## src/rtl/ctrl_branch_unit.sv

```systemverilog
// ctrl_branch_unit: EX-stage branch/jump/call/return resolution with a return-address stack
module ctrl_branch_unit #(
    parameter int PROG_CTR_WID    = 10,
    parameter int RET_STACK_DEPTH = 4,
    parameter int RET_PTR_WID     = 2
) (
    input  logic                    clk,
    input  logic                    reset,
    input  logic                    valid_ID,
    input  logic [PROG_CTR_WID-1:0] prog_ctr_ID,
    input  logic [2:0]              br_op_ID,
    input  logic [PROG_CTR_WID-1:0] br_target_ID,
    input  logic                    flag_zero_EX,
    input  logic                    flag_carry_EX,
    output logic                    branch_taken_EX,
    output logic [PROG_CTR_WID-1:0] nxt_prog_ctr_EX,
    output logic                    flush_ID,
    output logic                    ret_stack_empty,
    output logic                    ret_stack_full,
    output logic                    stack_err
);
    localparam logic [2:0] OP_NONE = 3'b000;
    localparam logic [2:0] OP_JMP  = 3'b001;
    localparam logic [2:0] OP_BZ   = 3'b010;
    localparam logic [2:0] OP_BNZ  = 3'b011;
    localparam logic [2:0] OP_BC   = 3'b100;
    localparam logic [2:0] OP_BNC  = 3'b101;
    localparam logic [2:0] OP_CALL = 3'b110;
    localparam logic [2:0] OP_RET  = 3'b111;
    localparam logic [RET_PTR_WID:0]    CNT_ONE = 1;
    localparam logic [RET_PTR_WID:0]    CNT_MAX = (RET_PTR_WID+1)'(RET_STACK_DEPTH);
    localparam logic [PROG_CTR_WID-1:0] PC_ONE  = 1;

    logic                    valid_ex;
    logic [2:0]              op_ex;
    logic [PROG_CTR_WID-1:0] pc_ex;
    logic [PROG_CTR_WID-1:0] target_ex;
    logic [PROG_CTR_WID-1:0] stack [RET_STACK_DEPTH];
    logic [RET_PTR_WID:0]    cnt;
    logic                    cond;
    logic                    push;
    logic                    pop;
    logic                    err_set;
    logic [PROG_CTR_WID-1:0] top;

    assign ret_stack_empty = (cnt == '0);
    assign ret_stack_full  = (cnt == CNT_MAX);
    assign top             = stack[RET_PTR_WID'(cnt - CNT_ONE)];
    assign flush_ID        = branch_taken_EX;

    // Condition evaluation and redirect target for the op sitting in EX
    always_comb begin
        cond = (op_ex == OP_JMP || op_ex == OP_CALL) ? 1'b1 :
               (op_ex == OP_BZ)  ? flag_zero_EX :
               (op_ex == OP_BNZ) ? ~flag_zero_EX :
               (op_ex == OP_BC)  ? flag_carry_EX :
               (op_ex == OP_BNC) ? ~flag_carry_EX :
               (op_ex == OP_RET) ? ~ret_stack_empty : 1'b0;
        branch_taken_EX = valid_ex & cond;
        nxt_prog_ctr_EX = !branch_taken_EX ? '0 : (op_ex == OP_RET) ? top : target_ex;
        push    = branch_taken_EX & (op_ex == OP_CALL) & ~ret_stack_full;
        pop     = branch_taken_EX & (op_ex == OP_RET);
        err_set = valid_ex & (((op_ex == OP_CALL) & ret_stack_full) |
                              ((op_ex == OP_RET) & ret_stack_empty));
    end

    // ID->EX pipeline register; a taken branch squashes the instruction behind it
    always_ff @(posedge clk) begin
        if (reset) begin
            valid_ex  <= 1'b0;
            op_ex     <= OP_NONE;
            pc_ex     <= '0;
            target_ex <= '0;
        end else begin
            valid_ex  <= valid_ID & ~branch_taken_EX;
            op_ex     <= br_op_ID;
            pc_ex     <= prog_ctr_ID;
            target_ex <= br_target_ID;
        end
    end

    // Return-address stack push/pop and sticky overflow/underflow flag
    always_ff @(posedge clk) begin
        if (reset) begin
            cnt       <= '0;
            stack_err <= 1'b0;
            for (int i = 0; i < RET_STACK_DEPTH; i++) stack[i] <= '0;
        end else begin
            if (push) begin
                stack[RET_PTR_WID'(cnt)] <= pc_ex + PC_ONE;
                cnt <= cnt + CNT_ONE;
            end else if (pop) begin
                cnt <= cnt - CNT_ONE;
            end
            if (err_set) stack_err <= 1'b1;
        end
    end
endmodule

```

## config.mk

```make
export PLATFORM = ihp-sg13g2
export DESIGN_NAME = ctrl_branch_unit
export DESIGN_NICKNAME = d
export VERILOG_FILES = /design/src/rtl/ctrl_branch_unit.sv
export SDC_FILE = /design/constraint.sdc
export NUM_CORES = 1
export LEC_CHECK = 0
export ABC_CLOCK_PERIOD_IN_PS = 1300
export BUFFER_PORTS_ARGS = -buffer_cell sg13g2_buf_4
export CORE_MARGIN = 25
export CORE_UTILIZATION = 40
export DETAILED_ROUTE_END_ITERATION = 10
export PLACE_DENSITY = 0.68
export SYNTH_ARGS = -nofsm -noshare
export SYNTH_HDL_FRONTEND = slang
export SYNTH_SLANG_ARGS = --single-unit
```

## constraint.sdc

```tcl
create_clock -name clk -period 1.3 [get_ports clk]
set_input_delay 0.065 -clock clk [delete_from_list [all_inputs] [get_ports clk]]
set_output_delay 0.065 -clock clk [all_outputs]
set_load 0.03 [all_outputs]
```

## ihp-sg13g2_excerpts/config.mk

```make
# Excerpt of ihp-sg13g2/config.mk
# The design's config.mk overrides what is set with ?=.
export DONT_USE_CELLS += \
sg13g2_lgcp_1 \
sg13g2_sighold \
sg13g2_slgcp_1 \
sg13g2_dfrbp_2
export IO_PLACER_V ?= Metal2
export IO_PLACER_H ?= Metal3
export MIN_ROUTING_LAYER    ?= Metal2
export MAX_ROUTING_LAYER    ?= Metal5
```

## ihp-sg13g2_excerpts/tech.lef

```lef
# Excerpt of ihp-sg13g2/lef/sg13g2_tech.lef
LAYER Metal2
  TYPE ROUTING ;
  DIRECTION VERTICAL ;
  PITCH 0.48 ;
  WIDTH 0.20 ;
END Metal2
LAYER Metal3
  TYPE ROUTING ;
  DIRECTION HORIZONTAL ;
  PITCH 0.42 ;
  WIDTH 0.20 ;
END Metal3
LAYER Metal4
  TYPE ROUTING ;
  DIRECTION VERTICAL ;
  PITCH 0.48 ;
  WIDTH 0.20 ;
END Metal4
LAYER Metal5
  TYPE ROUTING ;
  DIRECTION HORIZONTAL ;
  PITCH 0.42 ;
  WIDTH 0.20 ;
END Metal5
# Excerpt of ihp-sg13g2/lef/sg13g2_stdcell.lef
SITE CoreSite
  CLASS CORE ;
  SIZE 0.48 BY 3.78 ;
END CoreSite
```

## ihp-sg13g2_excerpts/setRC.tcl

```tcl
# Excerpt of ihp-sg13g2/setRC.tcl
# kohm/um and pF/um, for estimates until the routed wires are extracted.
set_layer_rc -layer Metal2 -resistance 2.53519E-03 -capacitance 1.69121E-04
set_layer_rc -layer Metal3 -resistance 1.54329E-03 -capacitance 1.82832E-04
set_layer_rc -layer Metal4 -resistance 6.31424E-04 -capacitance 1.66454E-04
set_layer_rc -layer Metal5 -resistance 6.84051E-04 -capacitance 8.57431E-05
set_wire_rc -signal -resistance 2.07259E-03 -capacitance 1.73072E-04
set_wire_rc -clock -resistance 2.48603E-03 -capacitance 1.44812E-04
```

## ihp-sg13g2_excerpts/cells.lib

```liberty
/* Parts of the Liberty data used for synthesis and timing (excerpt, values as in the source).
   Cells: for some kinds of gate, the type with the most total area after synthesis of the first
   run. It also covers part of the worst setup path after layout of the first run. Delay tables are
   given for some arcs of that path, cut to the rows and columns near its slews and loads. Of an
   arc's conditions, only those that set its delay on the path are kept. Further tables are
   examples, with their first few index points only. Everything else is left out. */
/* ihp-sg13g2/lib/sg13g2_stdcell_typ_1p20V_25C.lib */
library (sg13g2_stdcell_typ_1p20V_25C) {
  delay_model : table_lookup;
  capacitive_load_unit (1,pf);
  leakage_power_unit : "1pW";
  time_unit : "1ns";
  voltage_unit : "1V";
  nom_temperature : 25;
  nom_voltage : 1.2;
  operating_conditions (sg13g2_stdcell_typ_1p20V_25C) {
    process : 1;
    temperature : 25;
    voltage : 1.2;
  }
  power_lut_template (POWER_7x7ds1) {
    variable_1 : input_transition_time;
    variable_2 : total_output_net_capacitance;
  }
  lu_table_template (TIMING_DELAY_7x7ds1) {
    variable_1 : input_net_transition;
    variable_2 : total_output_net_capacitance;
  }
  power_lut_template (passive_POWER_7x1ds1) {
    variable_1 : input_transition_time;
  }
  cell (sg13g2_a21oi_1) {
    area : 9.072;
    cell_leakage_power : 114.477;
    pin (Y) {
      direction : "output";
      function : "!((A1*A2)+B1)";
      timing () {
        related_pin : "B1";
        timing_sense : negative_unate;
        timing_type : combinational;
        when : "(A1 * !A2)";
        cell_fall (TIMING_DELAY_7x7ds1) {
          index_1 ("0.0186, 0.0966");
          index_2 ("0.001, 0.0234");
          values ( \
            "0.0222611, 0.0743531", \
            "0.0440485, 0.120523" \
          );
        }
      }
      internal_power () {
        related_pin : "B1";
        rise_power (POWER_7x7ds1) {
          index_1 ("0.0186, 0.0966, 0.174");
          index_2 ("0.001, 0.0234, 0.039");
          values ( \
            "0.00220478, 0.00264468, 0.0026041", \
            "0.00214634, 0.00240001, 0.00244723", \
            "0.00229774, 0.00232475, 0.00238325" \
          );
        }
      }
    }
    pin (A1) {
      direction : "input";
      capacitance : 0.00301392;
    }
    pin (A2) {
      direction : "input";
      capacitance : 0.00304949;
    }
    pin (B1) {
      direction : "input";
      capacitance : 0.00287829;
    }
  }
  cell (sg13g2_buf_8) {
    area : 23.5872;
    pin (X) {
      direction : "output";
      function : "A";
      timing () {
        related_pin : "A";
        timing_sense : positive_unate;
        timing_type : combinational;
        cell_fall (TIMING_DELAY_7x7ds1) {
          index_1 ("0.0186, 0.0966");
          index_2 ("0.001, 0.1872");
          values ( \
            "0.0630408, 0.128584", \
            "0.100198, 0.166951" \
          );
        }
      }
    }
    pin (A) {
      direction : "input";
      capacitance : 0.00856578;
    }
  }
  cell (sg13g2_dfrbpq_1) {
    area : 48.9888;
    cell_leakage_power : 510.516;
    pin (Q) {
      direction : "output";
      function : "IQ";
    }
    pin (CLK) {
      direction : "input";
      capacitance : 0.00276968;
      internal_power () {
        rise_power (passive_POWER_7x1ds1) {
          index_1 ("0.0186, 0.0966");
          values ( \
            "0.0110468, 0.0106605" \
          );
        }
      }
    }
    pin (D) {
      direction : "input";
      capacitance : 0.00141962;
    }
    pin (RESET_B) {
      direction : "input";
      capacitance : 0.00508666;
    }
    ff (IQ,IQN) {
      clear : "RESET_B'";
      clocked_on : "CLK";
      next_state : "D";
    }
  }
  cell (sg13g2_dfrbpq_2) {
    area : 50.8032;
    pin (Q) {
      direction : "output";
      function : "IQ";
      timing () {
        related_pin : "CLK";
        timing_sense : non_unate;
        timing_type : rising_edge;
        cell_fall (TIMING_DELAY_7x7ds1) {
          index_1 ("0.0186, 0.0966");
          index_2 ("0.001, 0.0468, 0.078");
          values ( \
            "0.166796, 0.229169, 0.264228", \
            "0.204373, 0.266674, 0.301771" \
          );
        }
      }
    }
    pin (CLK) {
      direction : "input";
      capacitance : 0.00277906;
    }
    pin (D) {
      direction : "input";
      capacitance : 0.00142328;
    }
    pin (RESET_B) {
      direction : "input";
      capacitance : 0.00513072;
    }
    ff (IQ,IQN) {
      clear : "RESET_B'";
      clocked_on : "CLK";
      next_state : "D";
    }
  }
  cell (sg13g2_mux4_1) {
    area : 38.1024;
    cell_leakage_power : 464.975;
    pin (X) {
      direction : "output";
      function : "(A0*(!S0*!S1))+(A1*(S0*!S1))+(A2*(!S0*S1))+(A3*(S0*S1))";
    }
    pin (A0) {
      direction : "input";
      capacitance : 0.0027824;
    }
    pin (A1) {
      direction : "input";
      capacitance : 0.00275974;
    }
    pin (A2) {
      direction : "input";
      capacitance : 0.00278105;
    }
    pin (A3) {
      direction : "input";
      capacitance : 0.00284281;
    }
    pin (S0) {
      direction : "input";
      capacitance : 0.00824878;
    }
    pin (S1) {
      direction : "input";
      capacitance : 0.00501805;
    }
  }
  cell (sg13g2_nor2b_1) {
    area : 9.072;
    cell_leakage_power : 130.258;
    pin (Y) {
      direction : "output";
      function : "!(A+!B_N)";
    }
    pin (A) {
      direction : "input";
      capacitance : 0.00292348;
    }
    pin (B_N) {
      direction : "input";
      capacitance : 0.00226593;
    }
  }
  cell (sg13g2_nor3_2) {
    area : 16.3296;
    pin (Y) {
      direction : "output";
      function : "!(A+B+C)";
      timing () {
        related_pin : "B";
        timing_sense : negative_unate;
        timing_type : combinational;
        cell_rise (TIMING_DELAY_7x7ds1) {
          index_1 ("0.0186, 0.0966");
          index_2 ("0.001, 0.0468");
          values ( \
            "0.0646975, 0.269395", \
            "0.0892436, 0.298488" \
          );
        }
      }
    }
    pin (A) {
      direction : "input";
      capacitance : 0.00575969;
    }
    pin (B) {
      direction : "input";
      capacitance : 0.0057518;
    }
    pin (C) {
      direction : "input";
      capacitance : 0.00557185;
    }
  }
  cell (sg13g2_o21ai_1) {
    area : 9.072;
    cell_leakage_power : 126.64;
    pin (Y) {
      direction : "output";
      function : "!((A1+A2)*B1)";
    }
    pin (A1) {
      direction : "input";
      capacitance : 0.00337155;
    }
    pin (A2) {
      direction : "input";
      capacitance : 0.0033406;
    }
    pin (B1) {
      direction : "input";
      capacitance : 0.00320963;
    }
  }
}
```

The excerpt's cells in the synthesized netlist of the first run

Cells by type:

| cell             | number | area of all instances (µm²) |
|---|---|---|
| dfrbpq_1         | 68     | 3,331.2 |
| a21oi_1          | 48     | 435.5 |
| mux4_1           | 10     | 381.0 |
| nor2b_1          | 33     | 299.4 |
| o21ai_1          | 20     | 181.4 |
| nor3_2           | 5      | 81.6 |
| buf_8            | 3      | 70.8 |
| other types (29) | 139    | 1,339.0 |
| total            | 326    | 6,119.9 |

Worst setup path after layout of the first run, arc by arc

Extracted parasitics: loads include the wires, and delays are computed at the effective capacitance, not at the whole load.

Path type: register to output
Launch clock arrival: 0.3250 ns

Arc by arc:

| cell     | timing arc | edge in and out | input wire delay (ns) | input transition (ns) | fanout | output load (pF) | cell delay (ns) | output arrival (ns) |
|---|---|---|---|---|---|---|---|---|
| dfrbpq_2 | CLK->Q     | rise->fall      | 0.0000                | 0.0322                | 6      | 0.0397           | 0.2252          | 0.5501 |
| buf_8    | A->X       | fall->fall      | 0.0014                | 0.0738                | 4      | 0.0381           | 0.1022          | 0.6538 |
| mux4_1   | S0->X      | fall->rise      | 0.0009                | 0.0305                | 1      | 0.0077           | 0.2056          | 0.8603 |
| nor2b_2  | B_N->Y     | rise->rise      | 0.0001                | 0.0514                | 1      | 0.0063           | 0.1103          | 0.9707 |
| a21oi_1  | B1->Y      | rise->fall      | 0.0001                | 0.0444                | 1      | 0.0077           | 0.0474          | 1.0181 |
| nor3_2   | B->Y       | fall->rise      | 0.0001                | 0.0656                | 1      | 0.0120           | 0.1293          | 1.1474 |
| buf_8    | A->X       | rise->rise      | 0.0002                | 0.1100                | 1      | 0.0356           | 0.1114          | 1.2590 |

Arrival: 1.2601 ns
Data required time: 1.2350 ns
Setup slack: -0.0251 ns

==> results of run 1 <==
-- metrics by stage --
step / setup WS, ps / cell area [um^2] / setup TNS, ps / hold slack (ps) / power (mW)
after floorplan: 116 / 6610 / 0 / 151 / 3.03
after global placement: 92.4 / 7260 / 0 / 219 / 3.12
after detailed placement: 85.3 / 7260 / 0 / 220 / 3.12
after CTS: -20.5 / 8420 / -98.0 / 192 / 4.75
after global routing: -126 / 8560 / -1160 / 222 / 4.89
final: -25.1 / 8560 / -75.8 / 220 / 4.73
-- sequential cells by signal, summed over array words and instances, names as in the netlist --
register and flops:
pc_ex 10, valid_ex 1, op_ex 3, target_ex 10, stack 40, stack_err 1
cnt 3
-- placed cells by master (no fill, tap or decap), drive strengths merged, types with 12 or more instances in the layout --
| cell type | netlist | layout |
|---|---|---|
| a21oi | 49 | 49 |
| nand2b | 12 | 12 |
| o21ai | 20 | 20 |
| nor3 | 19 | 19 |
| tiehi | 1 | 68 |
| dfrbpq | 68 | 68 |
| inv | 7 | 19 |
| nand2 | 18 | 18 |
| nor2 | 17 | 17 |
| nor2b | 33 | 33 |
| buf | 26 | 110 |
| dlygate4sd3 | 0 | 25 |
-- final cells by class --
class                      instances  area (um^2)
sequential                        68         3340
fill                             762         6310
multi-input combinational        224         2590
timing repair buffer             118         1630
inverter                           7         39.9
clock inverter                    12         65.3
clock buffer                      17          392
tie                               68          494
-- worst max-delay path: stages, from the launching register on --
cell      delay (ps)
dfrbpq_2         230
buf_8            100
mux4_1           210
nor2b_2          110
a21oi_1           50
nor3_2           130
buf_8            110
-- routing by layer --
| metal | part of all wire, % | global-route usage [%] |
|---|---|---|
| Metal4 | 1.1 | 0 |
| Metal3 | 45 | 8.64 |
| Metal5 | 0 | 0 |
| Metal2 | 54 | 12.8 |
-- worst paths after layout --
check	startpoint	endpoint	slack [ps]
setup / recovery	cnt[0]	nxt_prog_ctr_EX[2]	-30
hold / removal	flag_zero_EX	cnt[2]	220
setup reg to reg	op_ex[2]	stack[3][5]	120
hold reg to reg	stack_err	stack_err	310
-- report_power, final --
part           switching, mW  internal, mW  total [mW]
logic                  0.131         0.161       0.292
clock network          0.593         0.953        1.55
registers             0.0185          2.87        2.89
-- cell families after synthesis --
logic type | Yosys count | synth area share (%)
mux | 11 | 6.52
buf+inv | 33 | 5.04
xor+xnor | 11 | 2.61
compound gates | 74 | 11.4
simple gates | 128 | 19.9
other cells | 1 | 0.119
flops | 68 | 54.4
-- timing repair --
action	4_1_cts	5_1_grt
gates cloned	0	0
endpoints found under the setup margin	12	35
hold buffers	25	0
pin swaps	5	7
setup buffers	11	2
resized for setup	37	25
hold endpoints to repair	27	0
==> run metrics, run 1 <==
status=finished, violations left; failing checks=max-fanout violations, negative setup slack; DR WL Metal3=5.19 mm; initial DRC count=approximately 120; Residual DRC=0; Synth Flop Type=dfrbpq_1; endpoint class of the critical path=output pin; GR Util All Layers=roughly 5.2%; Detailed Place HPWL=8.54 mm; Mapped Cells=326; Hold Crit Depth=5; Worst-path clk slew=30 ps; WL Metal4=around 130 um; #FFs+latches synth=68; unrepaired setup endpoints after global routing=yes; global route total overflow=0; Area Overhead vs Synth=39.8%; CTS tree=done; Detail Route Antenna Nets=0; Setup-failing EPs final=8; PnR worst setup slack=-25.1 ps; synthesized area=just over 0.006 mm^2; top post-synthesis cells by count=dfrbpq_1 (68), a21oi_1 (48), nor2b_1 (33); Worst Path Arrival=roughly 1300 ps; Max rail drop VDD=about 8.3 mV; Top-Level Pins=43; Tmin final=1330 ps; via count=2742; final hold vios=0; critical-path maximum fanout=6; # port buffers=42; RD Place Congestion=0.504; Initial DRT Pass Iterations=5; Starting Density=between 40% and 50%; power per standard cell area=around 550 mW/mm^2; Worst Path Required=1240 ps; Post-Route WL=around 12 mm; die area=0.0302 mm^2; startpoint types=register; first-pass GRT wire length=18.4 mm; syn_area_per_cell=roughly 19 um^2; min-delay worst type=in2reg; CTS root buf=buf_4; share of the synthesized area in the top cell type=approximately 54%; FF-to-FF path depth=7; final worst path period share=102%; count leader, synth=dfrbpq_1; post-layout util=between 50% and 60%; Worst Max-Slew Pin Slew=about 230 ps; clk buf depth=2; synth warn=1; Seq/Total Area, Yosys=between 50% and 60%; drt wl/cell=around 22 um; wl on Metal2=between 6 and 7 mm; vias in the first global route=2911; row count=32; Max Slew Vio Count=0; layout net count=between 500 and 600; Tapcell Cnt=0; share of cells above drive strength 1=23.7%; pins over their fanout limit=1; Final Non-Filler Cells=about 510; Die Y=around 170 um; leak pwr=459 nW; Antenna Cells=0; core area=roughly 0.015 mm^2; number of max-cap violations=0; CTS sink count=68; post-synth top area cell=dfrbpq_1; top cells by area in the synthesized netlist=dfrbpq_1 (54%), a21oi_1 (7.1%), mux4_1 (6.2%); Via density=around 5.3; largest net degree at the start of global routing=17; placed cells=~450; CTS H-tree depth=4; maximum clock rate=around 750 MHz; clock latency on the worst-skew pair=between 300 and 400 ps; cts bufs inserted=17; chip width=174 um; Clock Skews=slightly below 4 ps; Rel. slew slack=approximately nine tenths; initial antenna violation count=0; Synth cell types=36; crit path kind=reg2out
No activity file was read; power rests on OpenSTA's default activity.
==> run 2, diff against run 1 <==
--- a/config.mk
+++ b/config.mk
@@ -11,6 +11,7 @@
 export CORE_UTILIZATION = 40
 export DETAILED_ROUTE_END_ITERATION = 10
 export PLACE_DENSITY = 0.68
+export REMOVE_ABC_BUFFERS = 1
 export SYNTH_ARGS = -nofsm -noshare
 export SYNTH_HDL_FRONTEND = slang
 export SYNTH_SLANG_ARGS = --single-unit
==> run 2 against run 1 <==
The flow still finishes with violations (max-fanout violations, negative setup slack). Fmax fell by 1.5%. Sequential power barely moved. Setup slack got worse by 20 ps. Via count rose by 2.0%. Non-clock buffer count rose by 6. Combinational power rose by 2%. Flip-flop and latch count did not move. Register-to-register slack got worse by 50 ps. Wire length rose by 8.9%. Global-route usage rose by 0.41 points. Critical path depth did not move. Count of clock-buffer cells in the layout did not move. Largest power group unchanged.
==> run metrics, run 2 (synthesized netlist as in run 1, its figures left out) <==
critical path's largest stage delay=240 ps (was 230 ps); via count=2796 (was 2742); PnR worst setup slack=-45.4 ps (was -25.1 ps); post-layout util=58.0% (was 57.6%); final hold vios=0 (unchanged); critical-path maximum fanout=7 (was 6); maximum clock rate=743 MHz (was 755 MHz); CTS root buf=buf_4 (unchanged); pre-CTS worst setup slack=58.6 ps (was 85.3 ps); Top-Level Pins=43 (unchanged); initial DRC count=94 (was 122); crit path kind=reg2out (unchanged); CTS sink count=68 (unchanged); power per standard cell area=552 mW/mm^2 (was 553 mW/mm^2); Setup-failing EPs final=4 (was 8); Antenna Cells=0 (unchanged); max reg flops=40 (unchanged); first-pass GRT wire length=19.4 mm (was 18.4 mm); Post-Route WL=12.5 mm (was 11.5 mm); Tapcell Cnt=0 (unchanged); clk buf depth=2 (unchanged); commonest non-fill, non-tap cell in the layout=tiehi (unchanged); layout net count=538 (was 532); largest net degree at the start of global routing=17 (unchanged); DP Area=0.00726 mm^2 (unchanged); Tmin final=1350 ps (was 1330 ps); Starting Density=41.2% (unchanged); CTS tree=done (unchanged); biggest regs=stack (40), pc_ex (10), target_ex (10) (unchanged); RD Place Congestion=0.485 (was 0.504); core area=0.0149 mm^2 (unchanged); # port buffers=42 (unchanged); drt wl/cell=24.1 um (was 22.4 um); leak pwr=456 nW (was 459 nW); vias in the first global route=2937 (was 2911); Worst Path Required=1240 ps (about the same); Worst Path Arrival=1280 ps (was 1260 ps); failing checks=max-fanout violations, negative setup slack (unchanged); design area=0.00862 mm^2 (was 0.00856 mm^2); final worst path period share=103% (was 102%); FF/Latch Area=0.00334 mm^2 (unchanged); Die Y=174 um (unchanged); min-delay worst type=in2reg (unchanged); Rel. slew slack=88.4% (was 90.7%); share of cells above drive strength 1=22.3% (was 23.7%); startpoint types=register (unchanged); Initial DRT Pass Iterations=4 (was 5); Detail Route Antenna Nets=0 (unchanged); chip width=174 um (unchanged); Fillers=761 (was 762); Max Slew Vio Count=0 (unchanged); Worst-path clk slew=30 ps (about the same); Worst Max-Slew Pin Slew=292 ps (was 233 ps); pins over their fanout limit=1 (unchanged); CTS H-tree depth=4 (unchanged); Biggest register=stack (unchanged); Via density=5.38 (was 5.33); multi-input logic area=0.00258 mm^2 (was 0.00259 mm^2); die area=0.0302 mm^2 (unchanged); Residual DRC=0 (unchanged); slowest CP cell=dfrbpq_2 (unchanged); Clock Skews=3.83 ps (was 3.87 ps); cts bufs inserted=17 (unchanged); Detailed Place HPWL=8.77 mm (was 8.54 mm); global route total overflow=0 (unchanged); status=finished, violations left (unchanged); most frequent cells in the layout=tiehi (68), dfrbpq_1 (64), a21oi_1 (45) (was tiehi (68), dfrbpq_1 (64), a21oi_1 (44)); initial antenna violation count=0 (unchanged); Max rail drop VDD=11.3 mV (was 8.32 mV); worst-path cell chain=buf_16 -> mux4_1 -> nor2b_2 -> a21oi_2 -> nor3_2 -> buf_8 (was buf_8 -> mux4_1 -> nor2b_2 -> a21oi_1 -> nor3_2 -> buf_8); unrepaired setup endpoints after global routing=yes (unchanged); number of max-cap violations=0 (unchanged); clock latency on the worst-skew pair=330 ps (about the same); endpoint class of the critical path=output pin (unchanged); Area Overhead vs Synth=40.9% (was 39.8%); GR Util All Layers=5.65% (was 5.24%); row count=32 (unchanged)
[run 2: cell types whose count changed in the layout (fill, tap and decap cells not counted), moves of 3 or more]
| cell | before | now |
|---|---|---|
| nor2b_2 | 7 | 2 |
| buf_4 | 35 | 42 |
| dlygate4sd3_1 | 25 | 29 |
| buf_8 | 33 | 28 |
| nor2b_1 | 26 | 31 |
| buf_2 | 15 | 12 |
[run 2: report_power, final]
| group | internal [mW] | total [mW] | switching [mW] |
|---|---|---|---|
| sequential | 2.87 | 2.89 | 0.0194 |
| clock | 0.954 | 1.57 | 0.613 |
| combinational | 0.163 | 0.299 | 0.136 |
| total | 3.99 | 4.76 | 0.769 |
[run 2: final timing paths]
| check | start | end | slack, ps | cells after the start |
|---|---|---|---|---|
| setup / recovery | cnt[0] | nxt_prog_ctr_EX[0] | -50 | 6 |
| hold / removal | reset | stack[1][3] | 10 | 3 |
| setup reg to reg | op_ex[0] | stack[3][0] | 70 | 7 |
| hold reg to reg | stack_err | stack_err | 300 | 2 |
[run 2: what timing repair did]
item,CTS,global route
hold buffers,29,0
setup buffers,8,10
endpoints found under the hold margin,24,0
gates resized for setup,34,16
endpoints found under the setup margin,12,40
pin swaps,4,3
[run 2: final cells by class]
class	instances	area share, %
tie cells	68	5.72
flip-flops and latches	68	38.7
clock buffers	17	4.55
repair buffers	124	19.9
clock inverters	12	0.758
inverters	7	0.463
multi-input cells	224	29.9
[run 2: per-layer routing]
layer | wire length, um | track usage [%]
Metal2 | 6940 | 14.0
Metal4 | 283 | 0.145
Metal5 | 0 | 0
Metal3 | 5300 | 8.99
[run 2: through the flow]
stage	std cells	hold WS, ps	TNS [ps]	power [mW]
2_1_floorplan	367	118	-13300	3.02
3_3_place_gp	445	218	0	3.12
3_5_place_dp	445	219	0	3.13
4_1_cts	510	9.10	-183	4.78
5_1_grt	520	12.3	-950	4.91
6_report	520	12.8	-63.9	4.76
[run 2: worst max-delay path: cells and delay by family (launching register included)]
| family | cells | cell delay (ps) |
|---|---|---|
| AO/OA/AOI/OAI | 1 | 40 |
| multiplexers | 1 | 220 |
| flip-flops | 1 | 240 |
| AND/OR/NAND/NOR | 2 | 230 |
| buffers and inverters | 2 | 220 |
==> run 3, diff against run 2 <==
--- a/config.mk
+++ b/config.mk
@@ -12,6 +12,7 @@
 export DETAILED_ROUTE_END_ITERATION = 10
 export PLACE_DENSITY = 0.68
 export REMOVE_ABC_BUFFERS = 1
+export SETUP_SLACK_MARGIN = 0.5
 export SYNTH_ARGS = -nofsm -noshare
 export SYNTH_HDL_FRONTEND = slang
 export SYNTH_SLANG_ARGS = --single-unit
==> run 3 against run 2 <==
The run still ends with max-fanout violations, negative setup slack unresolved. Setup slack worse by 66 ps. Combinational power increased by 9.4%. Clock skew increased by 1.3 ps. Worst hold slack better by 5.1 ps. Design area grew 8.4%. Total power increased by 0.83%. Final cell count grew 5.2%. Utilization grew 4.9 points. Sequential share of layout area is 3.0 points lower. Wire length up 11%. First-iteration DRC count increased by 36%. Clock power hardly changed.
==> run metrics, run 3 (synthesized netlist as in run 1, its figures left out) <==
Worst Path Required=1240 ps (about the same); r2r startpoint=cnt[0] (was op_ex[0]); endpoint class of the critical path=output pin (unchanged); commonest non-fill, non-tap cell in the layout=tiehi (unchanged); critical-path maximum fanout=7 (unchanged); Detail Route Antenna Nets=0 (unchanged); DR WL Metal3=5.73 mm (was 5.30 mm); final worst path period share=109% (was 103%); Die Y=174 um (unchanged); Worst-path clk slew=40 ps (was 30 ps); CTS H-tree depth=4 (unchanged); CTS sink count=68 (unchanged); switching share of power=16.6% (was 16.2%); combinational share of power=6.8% (was 6.3%); Tapcell Cnt=0 (unchanged); Fillers=707 (was 761); global route total overflow=0 (unchanged); initial antenna violation count=0 (unchanged); vias in the first global route=3020 (was 2937); final hold vios=0 (unchanged); pins over their fanout limit=1 (unchanged); first-pass GRT wire length=20.3 mm (was 19.4 mm); number of max-cap violations=0 (unchanged); Clock Skews=5.11 ps (was 3.83 ps); Rel. slew slack=87.3% (was 88.4%); power per standard cell area=513 mW/mm^2 (was 552 mW/mm^2); hold path endpoint=stack[1][3] (unchanged); Residual DRC=0 (unchanged); Worst Max-Slew Pin Slew=318 ps (was 292 ps); chip width=174 um (unchanged); Detailed Place HPWL=8.77 mm (unchanged); CTS root buf=buf_4 (unchanged); core area=0.0149 mm^2 (unchanged); status=finished, violations left (unchanged); worst r2r dst=stack[0][0] (was stack[3][0]); Worst Path Arrival=1350 ps (was 1280 ps); Antenna Cells=0 (unchanged); FF-to-FF path depth=9 (was 7); Post-Route WL=13.9 mm (was 12.5 mm); cts bufs inserted=17 (unchanged); row count=32 (unchanged); initial DRC count=128 (was 94); crit path kind=reg2out (unchanged); DR top layer=Metal5 (was Metal4); hold slack=17.9 ps (was 12.8 ps); RD Place Congestion=0.485 (unchanged); leak pwr=429 nW (was 456 nW); Via density=5.46 (was 5.38); GR Util All Layers=5.89% (was 5.65%); clock latency on the worst-skew pair=330 ps (about the same); design area=0.00935 mm^2 (was 0.00862 mm^2); failing checks=max-fanout violations, negative setup slack (unchanged); Hold Crit Start=reset (unchanged); DP Area=0.00726 mm^2 (unchanged); Area Overhead vs Synth=52.7% (was 40.9%); Reg power frac=60.3% (was 60.8%); Max rail drop VDD=6.89 mV (was 11.3 mV); maximum clock rate=709 MHz (was 743 MHz); die area=0.0302 mm^2 (unchanged); share of cells above drive strength 1=31.8% (was 22.3%); largest net degree at the start of global routing=17 (unchanged); drt wl/cell=25.4 um (was 24.1 um); Biggest register=stack (unchanged); clk buf depth=2 (unchanged); Setup-failing EPs final=12 (was 4); min-delay worst type=in2reg (unchanged); Critical Path Start=op_ex[2] (was cnt[0]); startpoint types=register (unchanged); wl on Metal2=7.70 mm (was 6.94 mm); max reg flops=40 (unchanged); WL Metal4=452 um (was 283 um); Starting Density=41.2% (unchanged); via count=2989 (was 2796); reg-to-reg slack, setup=50 ps (was 70 ps); Hold Crit Depth=3 (unchanged); # port buffers=42 (unchanged); switching power=0.795 mW (was 0.769 mW); biggest regs=stack (40), pc_ex (10), target_ex (10) (unchanged); Top-Level Pins=43 (unchanged); CTS tree=done (unchanged); Max Slew Vio Count=0 (unchanged); post-layout util=62.9% (was 58.0%); unrepaired setup endpoints after global routing=yes (unchanged); Initial DRT Pass Iterations=4 (unchanged); Clock Power Share=32.9% (about the same); layout net count=565 (was 538); Pint=4.00 mW (was 3.99 mW); PnR worst setup slack=-111 ps (was -45.4 ps); most frequent cells in the layout=tiehi (68), dfrbpq_1 (64), buf_8 (43) (was tiehi (68), dfrbpq_1 (64), a21oi_1 (45)); Tmin final=1410 ps (was 1350 ps)
run 3: worst max-delay path by stage:
stage	endpoint	slack [ps]	depth (start not counted)
after CTS	nxt_prog_ctr_EX[8]	-60	6
after global routing	nxt_prog_ctr_EX[2]	-200	7
after floorplan	stack[1][1]	-540	4
after global placement	stack[1][1]	110	6
after detailed placement	stack[1][1]	60	6
final	nxt_prog_ctr_EX[8]	-110	7
run 3: final cells by class:
| cell class | instances | area, um^2 | area share (%) |
|---|---|---|---|
| inverter | 7 | 43.5 | 0.466 |
| timing repair buffer | 151 | 2260 | 24.2 |
| multi-input combinational | 224 | 2760 | 29.5 |
| sequential | 68 | 3340 | 35.7 |
| tie | 68 | 494 | 5.28 |
| clock inverter | 12 | 65.3 | 0.699 |
| clock buffer | 17 | 392 | 4.19 |
run 3: repair_timing:
action,4_1_cts,5_1_grt
pin swaps,19,29
hold buffers,29,0
endpoints found under the setup margin,59,59
gates resized for setup,66,68
endpoints found under the hold margin,24,0
setup buffers,22,22
run 3: stage by stage:
stage	std cells	TNS, ps	power, mW	setup WS, ps
2_1_floorplan	367	-13300	3.02	-536
3_3_place_gp	445	0	3.12	115
6_report	547	-1010	4.80	-111
5_1_grt	547	-2090	4.94	-199
3_5_place_dp	445	0	3.13	58.6
4_1_cts	525	-540	4.78	-64.3
run 3: power by group through the flow:
stage	clock, mW	sequential (mW)	combinational [mW]
final	1.58	2.89	0.327
after global routing	1.70	2.89	0.354
after CTS	1.60	2.89	0.292
after detailed placement	0	2.92	0.213
after global placement	0	2.91	0.209
after floorplan	0	2.92	0.102
run 3: metal layers:
metal | vias to the layer above | track usage, %
Metal1 | 1563 | -
Metal2 | 1359 | 14.5
Metal3 | 65 | 9.39
Metal4 | 2 | 0.189
Metal5 | - | 0
run 3: critical path: stages, from the launching register on:
cell and delay [ps]:
dfrbpq_2 200, buf_8 80, nand3_1 160, buf_8 140, buf_1 70, mux2_1 130
and3_1 140, buf_8 90
